$ cat src/rtl/vend_pkg.sv
// Shared types and constants for the two-channel vend dispense arbiter.
package vend_pkg;

  localparam int unsigned NUM_CH  = 2;
  localparam int unsigned TIMER_W = 4;

  typedef enum logic [2:0] {
    IDLE     = 3'd0,
    DISPENSE = 3'd1,
    CHANGE   = 3'd2,
    DONE     = 3'd3,
    FAULT    = 3'd4
  } state_t;

endpackage

$ cat src/rtl/vend_timer.sv
// Loadable down-counter; done_c flags a zero count (last cycle of an interval).
module vend_timer
  import vend_pkg::*;
(
  input  logic               clock,
  input  logic               clear,
  input  logic               load,
  input  logic [TIMER_W-1:0] load_val,
  input  logic               count_en,
  output logic               done_c
);

  logic [TIMER_W-1:0] count_q;

  always_ff @(posedge clock or negedge clear) begin
    if (!clear) begin
      count_q <= '0;
    end else if (load) begin
      count_q <= load_val;
    end else if (count_en && (count_q != '0)) begin
      count_q <= count_q - TIMER_W'(1);
    end
  end

  assign done_c = (count_q == '0);

endmodule

$ cat src/rtl/vend_dispense_arbiter.sv
// Round-robin arbiter sharing one dispense motor and change ejector between two
// vend channels, with motor/ejector sequencing, jam fault and coin lockout.
module vend_dispense_arbiter
  import vend_pkg::*;
#(
  parameter int unsigned DISPENSE_CYCLES = 4,
  parameter int unsigned CHANGE_CYCLES   = 3
) (
  input  logic              clock,
  input  logic              clear,
  input  logic [NUM_CH-1:0] req,
  input  logic [NUM_CH-1:0] chg,
  input  logic              jam,
  output logic [NUM_CH-1:0] ack,
  output logic              grant_id,
  output logic              busy,
  output logic              motor_on,
  output logic              eject_on,
  output logic [NUM_CH-1:0] coin_lockout,
  output logic              fault
);

  localparam logic [TIMER_W-1:0] DISP_LOAD = TIMER_W'(DISPENSE_CYCLES - 1);
  localparam logic [TIMER_W-1:0] CHG_LOAD  = TIMER_W'(CHANGE_CYCLES - 1);

  state_t              state_q, state_n;
  logic                ptr_q, ptr_n;
  logic                chg_q, chg_n;
  logic [NUM_CH-1:0]   ack_n, lock_n;
  logic                gid_n, busy_n, motor_n, eject_n, fault_n;
  logic                t_load, t_en, t_done;
  logic [TIMER_W-1:0]  t_val;

  vend_timer u_timer (
    .clock    (clock),
    .clear    (clear),
    .load     (t_load),
    .load_val (t_val),
    .count_en (t_en),
    .done_c   (t_done)
  );

  // State and registered outputs
  always_ff @(posedge clock or negedge clear) begin
    if (!clear) begin
      state_q      <= IDLE;
      ptr_q        <= 1'b0;
      chg_q        <= 1'b0;
      ack          <= '0;
      grant_id     <= 1'b0;
      busy         <= 1'b0;
      motor_on     <= 1'b0;
      eject_on     <= 1'b0;
      coin_lockout <= '0;
      fault        <= 1'b0;
    end else begin
      state_q      <= state_n;
      ptr_q        <= ptr_n;
      chg_q        <= chg_n;
      ack          <= ack_n;
      grant_id     <= gid_n;
      busy         <= busy_n;
      motor_on     <= motor_n;
      eject_on     <= eject_n;
      coin_lockout <= lock_n;
      fault        <= fault_n;
    end
  end

  // Next-state and next-output logic
  always_comb begin
    state_n = state_q;
    ptr_n   = ptr_q;
    chg_n   = chg_q;
    ack_n   = '0;
    gid_n   = grant_id;
    busy_n  = busy;
    motor_n = 1'b0;
    eject_n = 1'b0;
    fault_n = fault;
    t_load  = 1'b0;
    t_val   = '0;
    t_en    = 1'b0;

    unique case (state_q)
      IDLE: begin
        busy_n = 1'b0;
        if (|req) begin
          gid_n   = (req == 2'b11) ? ptr_q : req[1];
          chg_n   = chg[gid_n];
          state_n = DISPENSE;
          motor_n = 1'b1;
          busy_n  = 1'b1;
          t_load  = 1'b1;
          t_val   = DISP_LOAD;
        end
      end
      DISPENSE: begin
        if (jam) begin
          state_n = FAULT;
          fault_n = 1'b1;
          busy_n  = 1'b1;
        end else if (t_done) begin
          if (chg_q) begin
            state_n = CHANGE;
            eject_n = 1'b1;
            t_load  = 1'b1;
            t_val   = CHG_LOAD;
          end else begin
            state_n         = DONE;
            ack_n[grant_id] = 1'b1;
          end
        end else begin
          motor_n = 1'b1;
          t_en    = 1'b1;
        end
      end
      CHANGE: begin
        if (t_done) begin
          state_n         = DONE;
          ack_n[grant_id] = 1'b1;
        end else begin
          eject_n = 1'b1;
          t_en    = 1'b1;
        end
      end
      DONE: begin
        state_n = IDLE;
        busy_n  = 1'b0;
        ptr_n   = ~grant_id;
      end
      FAULT: begin
        busy_n  = 1'b1;
        fault_n = 1'b1;
      end
      default: begin
        state_n = IDLE;
      end
    endcase

    // Lockout follows the pending request or the channel in service
    lock_n = req | {busy & grant_id, busy & ~grant_id};
    if (state_n == FAULT) begin
      lock_n = 2'b11;
    end
  end

endmodule

$ cat config.mk
export PLATFORM = asap7
export DESIGN_NAME = vend_dispense_arbiter
export DESIGN_NICKNAME = d
export VERILOG_FILES = /design/src/rtl/vend_pkg.sv /design/src/rtl/vend_timer.sv /design/src/rtl/vend_dispense_arbiter.sv
export SDC_FILE = /design/constraint.sdc
export NUM_CORES = 1
export LEC_CHECK = 0
export ABC_AREA = 0
export BUFFER_PORTS_ARGS = -buffer_cell BUFx2_ASAP7_75t_R
export CORE_MARGIN = 1.5
export CORE_UTILIZATION = 28
export CORNER = TC
export DETAILED_ROUTE_END_ITERATION = 7
export GPL_TIMING_DRIVEN = 1
export PLACE_DENSITY = 0.53
export SLEW_MARGIN = 20
export SYNTH_ARGS = -nofsm -noshare
export SYNTH_HDL_FRONTEND = slang
export SYNTH_SLANG_ARGS = --single-unit
export TNS_END_PERCENT = 50
$ cat constraint.sdc
# times in ps, capacitances in fF
create_clock -name clock -period 243 [get_ports clock]
set_input_delay 72.9 -clock clock [delete_from_list [all_inputs] [get_ports clock]]
set_output_delay 72.9 -clock clock [all_outputs]
set_load 2 [all_outputs]
=== Yosys cells after proc, flatten, opt, wreduce, memory -nomap -nowiden ===
Cells that the tools add are included.

* Bits in registers: 18
* Input port bits: 7
* Output and inout port bits: 9
* Word-level logic and storage cells: 75

* Add/subtract/negate cells: 1
* Order comparisons: 3
* Eq/ne operators: 7
* Multiplexer cells: 37
* Bitwise logic cells: 4
* Reduce and logical (&&, ||, !) cells: 12

{| class="wikitable"
|+ Operator list
! operator !! number
|-
| 2-bit two-way mux || 9
|-
| 1-bit two-way mux || 12
|-
| 3-bit two-way mux || 4
|-
| 3-bit one-hot mux with 4 select lines || 1
|-
| 1-bit one-hot mux with 2 select lines || 5
|-
| 4-bit two-way mux || 2
|-
| 2-bit one-hot mux with 2 select lines || 2
|-
| 4-bit nonzero test || 2
|-
| 3-bit by 2-bit == test with 1-bit output, second input constant || 2
|-
| 3-bit == test, second input constant || 2
|-
| 2-bit AND reduction || 3
|-
| 4-bit zero test || 1
|-
| 1-bit by 2-bit < comparator with 1-bit output, second input constant || 2
|-
| 1-bit one-hot mux with 4 select lines || 1
|-
| 2-bit nonzero test || 2
|-
| 4-bit by 1-bit subtractor with 4-bit output, second input constant || 1
|-
| 3-bit by 1-bit == test with 1-bit output, second input constant || 1
|-
| 3-bit zero test || 1
|-
| 1-bit bitwise AND || 2
|-
| 2-bit == test, second input constant || 1
|-
| 1-bit logical AND || 2
|-
| 2-bit inequality test, second input constant || 1
|-
| 2-bit bitwise OR || 1
|-
| 2-bit OR reduction || 1
|-
| other kinds (3) || 3
|}

=== Depth between registers and ports, before layout ===
* Word-level depth: 8
* Depth in mapped cells: 6
* Mapped depth without buffers: 4

=== Modules after synthesis ===
A second synthesis with hierarchy kept.

* Cell total of the unflattened synthesis: 99
* Area, all modules: 13.647 um2

{| class="wikitable"
|+ By module, submodules not included
! module !! times used !! cells each !! area each (um2) !! seq. area each (um2)
|-
| vend_dispense_arbiter || 1 || 73 || 9.914 || 5.307
|-
| vend_timer || 1 || 26 || 3.732 || 1.516
|}

=== Least setup slack after synthesis ===
No wires, ideal clock.

* Path type: reg2reg
* Start point: reg u_timer.count_q[1]
* End point: reg u_timer.count_q[2]
* Setup time: 19.0 ps
* Arrival: 212.4 ps
* Data required time: 224.0 ps
* Path slack: 11.6 ps
* Cell stages (with the launch flop): 5
* Path buffers: 0
* Clock period less this slack: 231.4 ps
* Path through: DFFASRHQNx1 AND4x2 OR4x1 AND4x1 AO211x2

* Word-level cells in the longest chain between the ends: 6
* Elaborated cells on any way between the ends: 13
* Those cells by class: add/sub: 1; mux: 8; reduce/logical: 4

{| class="wikitable"
|+ RTL lines
! what !! line !! source
|-
| start, declared || vend_timer.sv:13 || <nowiki>logic [TIMER_W-1:0] count_q;</nowiki>
|-
| start signal, assigned || vend_timer.sv:19 || <nowiki>count_q <= load_val;</nowiki>
|-
| start signal, assigned || vend_timer.sv:21 || <nowiki>count_q <= count_q - TIMER_W'(1);</nowiki>
|-
| 4-bit zero test || vend_timer.sv:25 || <nowiki>assign done_c = (count_q == '0);</nowiki>
|-
| 1-bit two-way mux || vend_dispense_arbiter.sv:103, vend_dispense_arbiter.sv:119 ||
|-
| 1-bit two-way mux || vend_dispense_arbiter.sv:99 || <nowiki>if (jam) begin</nowiki>
|-
| 1-bit one-hot mux with 2 select lines || vend_dispense_arbiter.sv:85 || <nowiki>unique case (state_q)</nowiki>
|-
| 1-bit logical AND || vend_timer.sv:20 || <nowiki>end else if (count_en && (count_q != '0)) begin</nowiki>
|-
| 2-bit nonzero test (no source line) || n/a ||
|}

Parallel ways exist; a longest one is shown, timed or not. The select of a mux whose other input is x is not followed.
A chain may end at the register's enable or synchronous reset.

=== Worst setup path after layout ===
* Start point: reg grant_id
* End point: out grant_id

{| class="wikitable"
|+ RTL lines
! what !! line !! source
|-
| start, declared || vend_dispense_arbiter.sv:15 || <nowiki>output logic grant_id,</nowiki>
|-
| start signal, assigned || vend_dispense_arbiter.sv:61 || <nowiki>grant_id <= gid_n;</nowiki>
|}

No word-level cell between the ends.

==> reports/qor.yml <==
status: "finished, final reports clean"
wl_um: 268
num_antenna_cells: 0
slew_violations: 0
antenna_left: 0
grt_max_degree: 19
n_fill_cell: 248
drt_first_pass_iters: 3
drive_gt1_share_pct: 35.42
synth.avg_cell_area_um2: 0.1421
routed_via_density: 5.325
ys_ff_latch: 18
drcViolationCount: 0
post_dp_cell_area_um2: 17.99
cts_tree: "built"
netlist-cell-type-count: 22
timing.rr.end: "u_timer.count_q[2]$_DFFE_PN0P_"
nets: 152
async_flop_share_pct: 100.0
syn_area_um2: 14.07
root_buffer: "BUFx2"
fin_area_um2: 18.47
dpl.hpwl_um: 219.7
yosys_warnings: 1
finalClockSkew_ps: 3.633
grt.m2_usage_pct: 7.329
ir_drop_mv: 3.410
cellPowerDensity_nw_per_um2: 21400
min_path_type: "in -> async"
ys.flop_type: "DFFASRHQNx1"
clkSinkCount: 18
fp.dieH_um: 10.09
crit_path_max_fanout: 4
row_count: 25
rsz0062_at_grt: "true"
ys_seq_area_share_pct: 48.50
worstReg2RegStart: "state_q[0]$_DFF_PN0_"
relSlewSlack_pct: 74.94
grt-ovfl-total: 0
first_global_vias: 993
numCtsBuffers: 3
r2r_cells: 4
synth_common_cells: "DFFASRHQNx1, INVx1, AND3x1"
fin_crit_sh_pct: 98.30
htreeDepth: 1
m4_usage_pct: 1.410
dieArea_um2: 101.8
cts_setup_buffers: 0
drv_cap: 0
dp.cells: 190
hold_viol: 0
m3_usage_pct: 6.718
synth_area_leaders: "DFFASRHQNx1, AND3x1, INVx1"
cts.path.max_buffers: 2
endpoint_kind: "output port"
drt-initial-drc-count: 47
dieWidth_um: 10.09
finalCriticalPeriod_ps: 238.9
grt_use_total_pct: 3.460
syn_inst: 99
areaGrowthSynthToFinish_pct: 31.29
crit_path_cell_trace: "INVx2, BUFx6f"
path_class: "reg -> out"
fmaxAchievable_mhz: 4186
crit_arrival_ps: 166
p_leak_uw: 0.01252
setup_viol: 0
grt_most_used_layer: "M2"
finish.utilization_pct: 38.69
cp-startpoint: "grant_id$_DFFE_PN0P_"
synth_area_leader_cell: "DFFASRHQNx1"
coreArea_um2: 47.75
path_clk_slew_ps: 32
io_buffers: 15
clk_latency_ps: 46
cp_slowest_stage_delay_ps: 77
avgRoutedWirePerCell_um: 1.381
critPathSlowestCell: "DFFASRHQNx1"
grt_pass1_wl_um: 445
top_level_ports: 16
crit_required_ps: 170
initial_utilization_pct: 29.47
setup.worst_path.start_class: "flip-flop"
synth_top_area_share_pct: 48.50
r2r_slack_ps: 11
vias: 1033
worstMarginPinSlew_ps: 80.21
place.gp.congestion: 0.4745
stdcell_count: 194
[critical path: cells and delay by family, from the launching register on]
family / cells / cell delay (ps)
buffers and inverters: 2 / 42
DFF: 1 / 77
[cell usage in the layout, fill, tap and decap left out, types with 2 or more instances in the layout]
master,instances
AND3x1,9
OAI21x1,2
OA211x2,6
INVx1,17
AO221x1,2
NOR2x1,2
BUFx2,17
OR2x2,3
BUFx3,13
AND4x1,3
NAND2x1,8
TIEHIx1,18
OA21x2,4
AND2x2,2
AO21x1,8
OR4x1,4
DFFASRHQNx1,18
[logic make-up after synthesis]
kind of cell	count (synthesis)	share of synthesized area, %
compound gates	24	19.48
buf+inv	22	9.223
flops	18	48.50
other cells	1	0.3109
simple gates	34	22.49
[routing by layer]
layer	part of all wire, %	wire length [µm]
M4	7.1	19
M2	40	106
M5	3.4	9
M6	0	0
M3	49	132
M7	0	0
[metrics by stage]
stage,power (µW),TNS (ps),hold slack (ps),setup WS [ps]
2_1_floorplan,295.0,0,51.74,11.65
3_3_place_gp,337.5,0,71.38,13.46
3_5_place_dp,339.5,0,71.03,10.10
4_1_cts,392.9,0,31.08,0.7149
5_1_grt,411.2,-1.546,29.68,-1.546
6_report,395.3,0,28.03,4.127
[flip-flops by register name, indices dropped and copies added (netlist names)]
name / flops
fault: 1
coin_lockout: 2
motor_on: 1
chg_q: 1
ack: 2
grant_id: 1
busy: 1
ptr_q: 1
eject_on: 1
state_q: 3
u_timer.count_q: 4
[report_power, final]
part           switching (µW)  internal (µW)  leakage (µW)
sequential               22.5            117       0.00311
combinational            98.6            103       0.00897
clock                    27.9           26.5      0.000443
[how the worst max path moves through the flow]
stage                                endpoint  slack [ps]
6_report                             grant_id           4
5_1_grt                              grant_id          -2
4_1_cts                              grant_id         0.7
3_5_place_dp   u_timer.count_q[2]$_DFFE_PN0P_          10
3_3_place_gp   u_timer.count_q[2]$_DFFE_PN0P_          13
2_1_floorplan  u_timer.count_q[2]$_DFFE_PN0P_          12
[what timing repair did]
| item | in CTS | in global routing |
|---|---|---|
| endpoints found under the setup margin | 1 | 1 |
| cloned | 0 | 0 |
| resized for setup | 1 | 2 |
| hold endpoints to repair | 0 | 0 |
| hold buffers | 0 | 0 |
[layout make-up]
type	count	area, µm²	area share, %
Tap cell	50	1.458	7.893
Tie cell	18	0.7873	4.262
Clock buffer	4	0.3937	2.131
Inverter	18	0.8019	4.341
Multi-Input combinational cell	58	5.905	31.97
Sequential cell	18	6.823	36.94
Timing Repair Buffer	28	2.304	12.47
No activity file was read; power rests on OpenSTA's default activity.
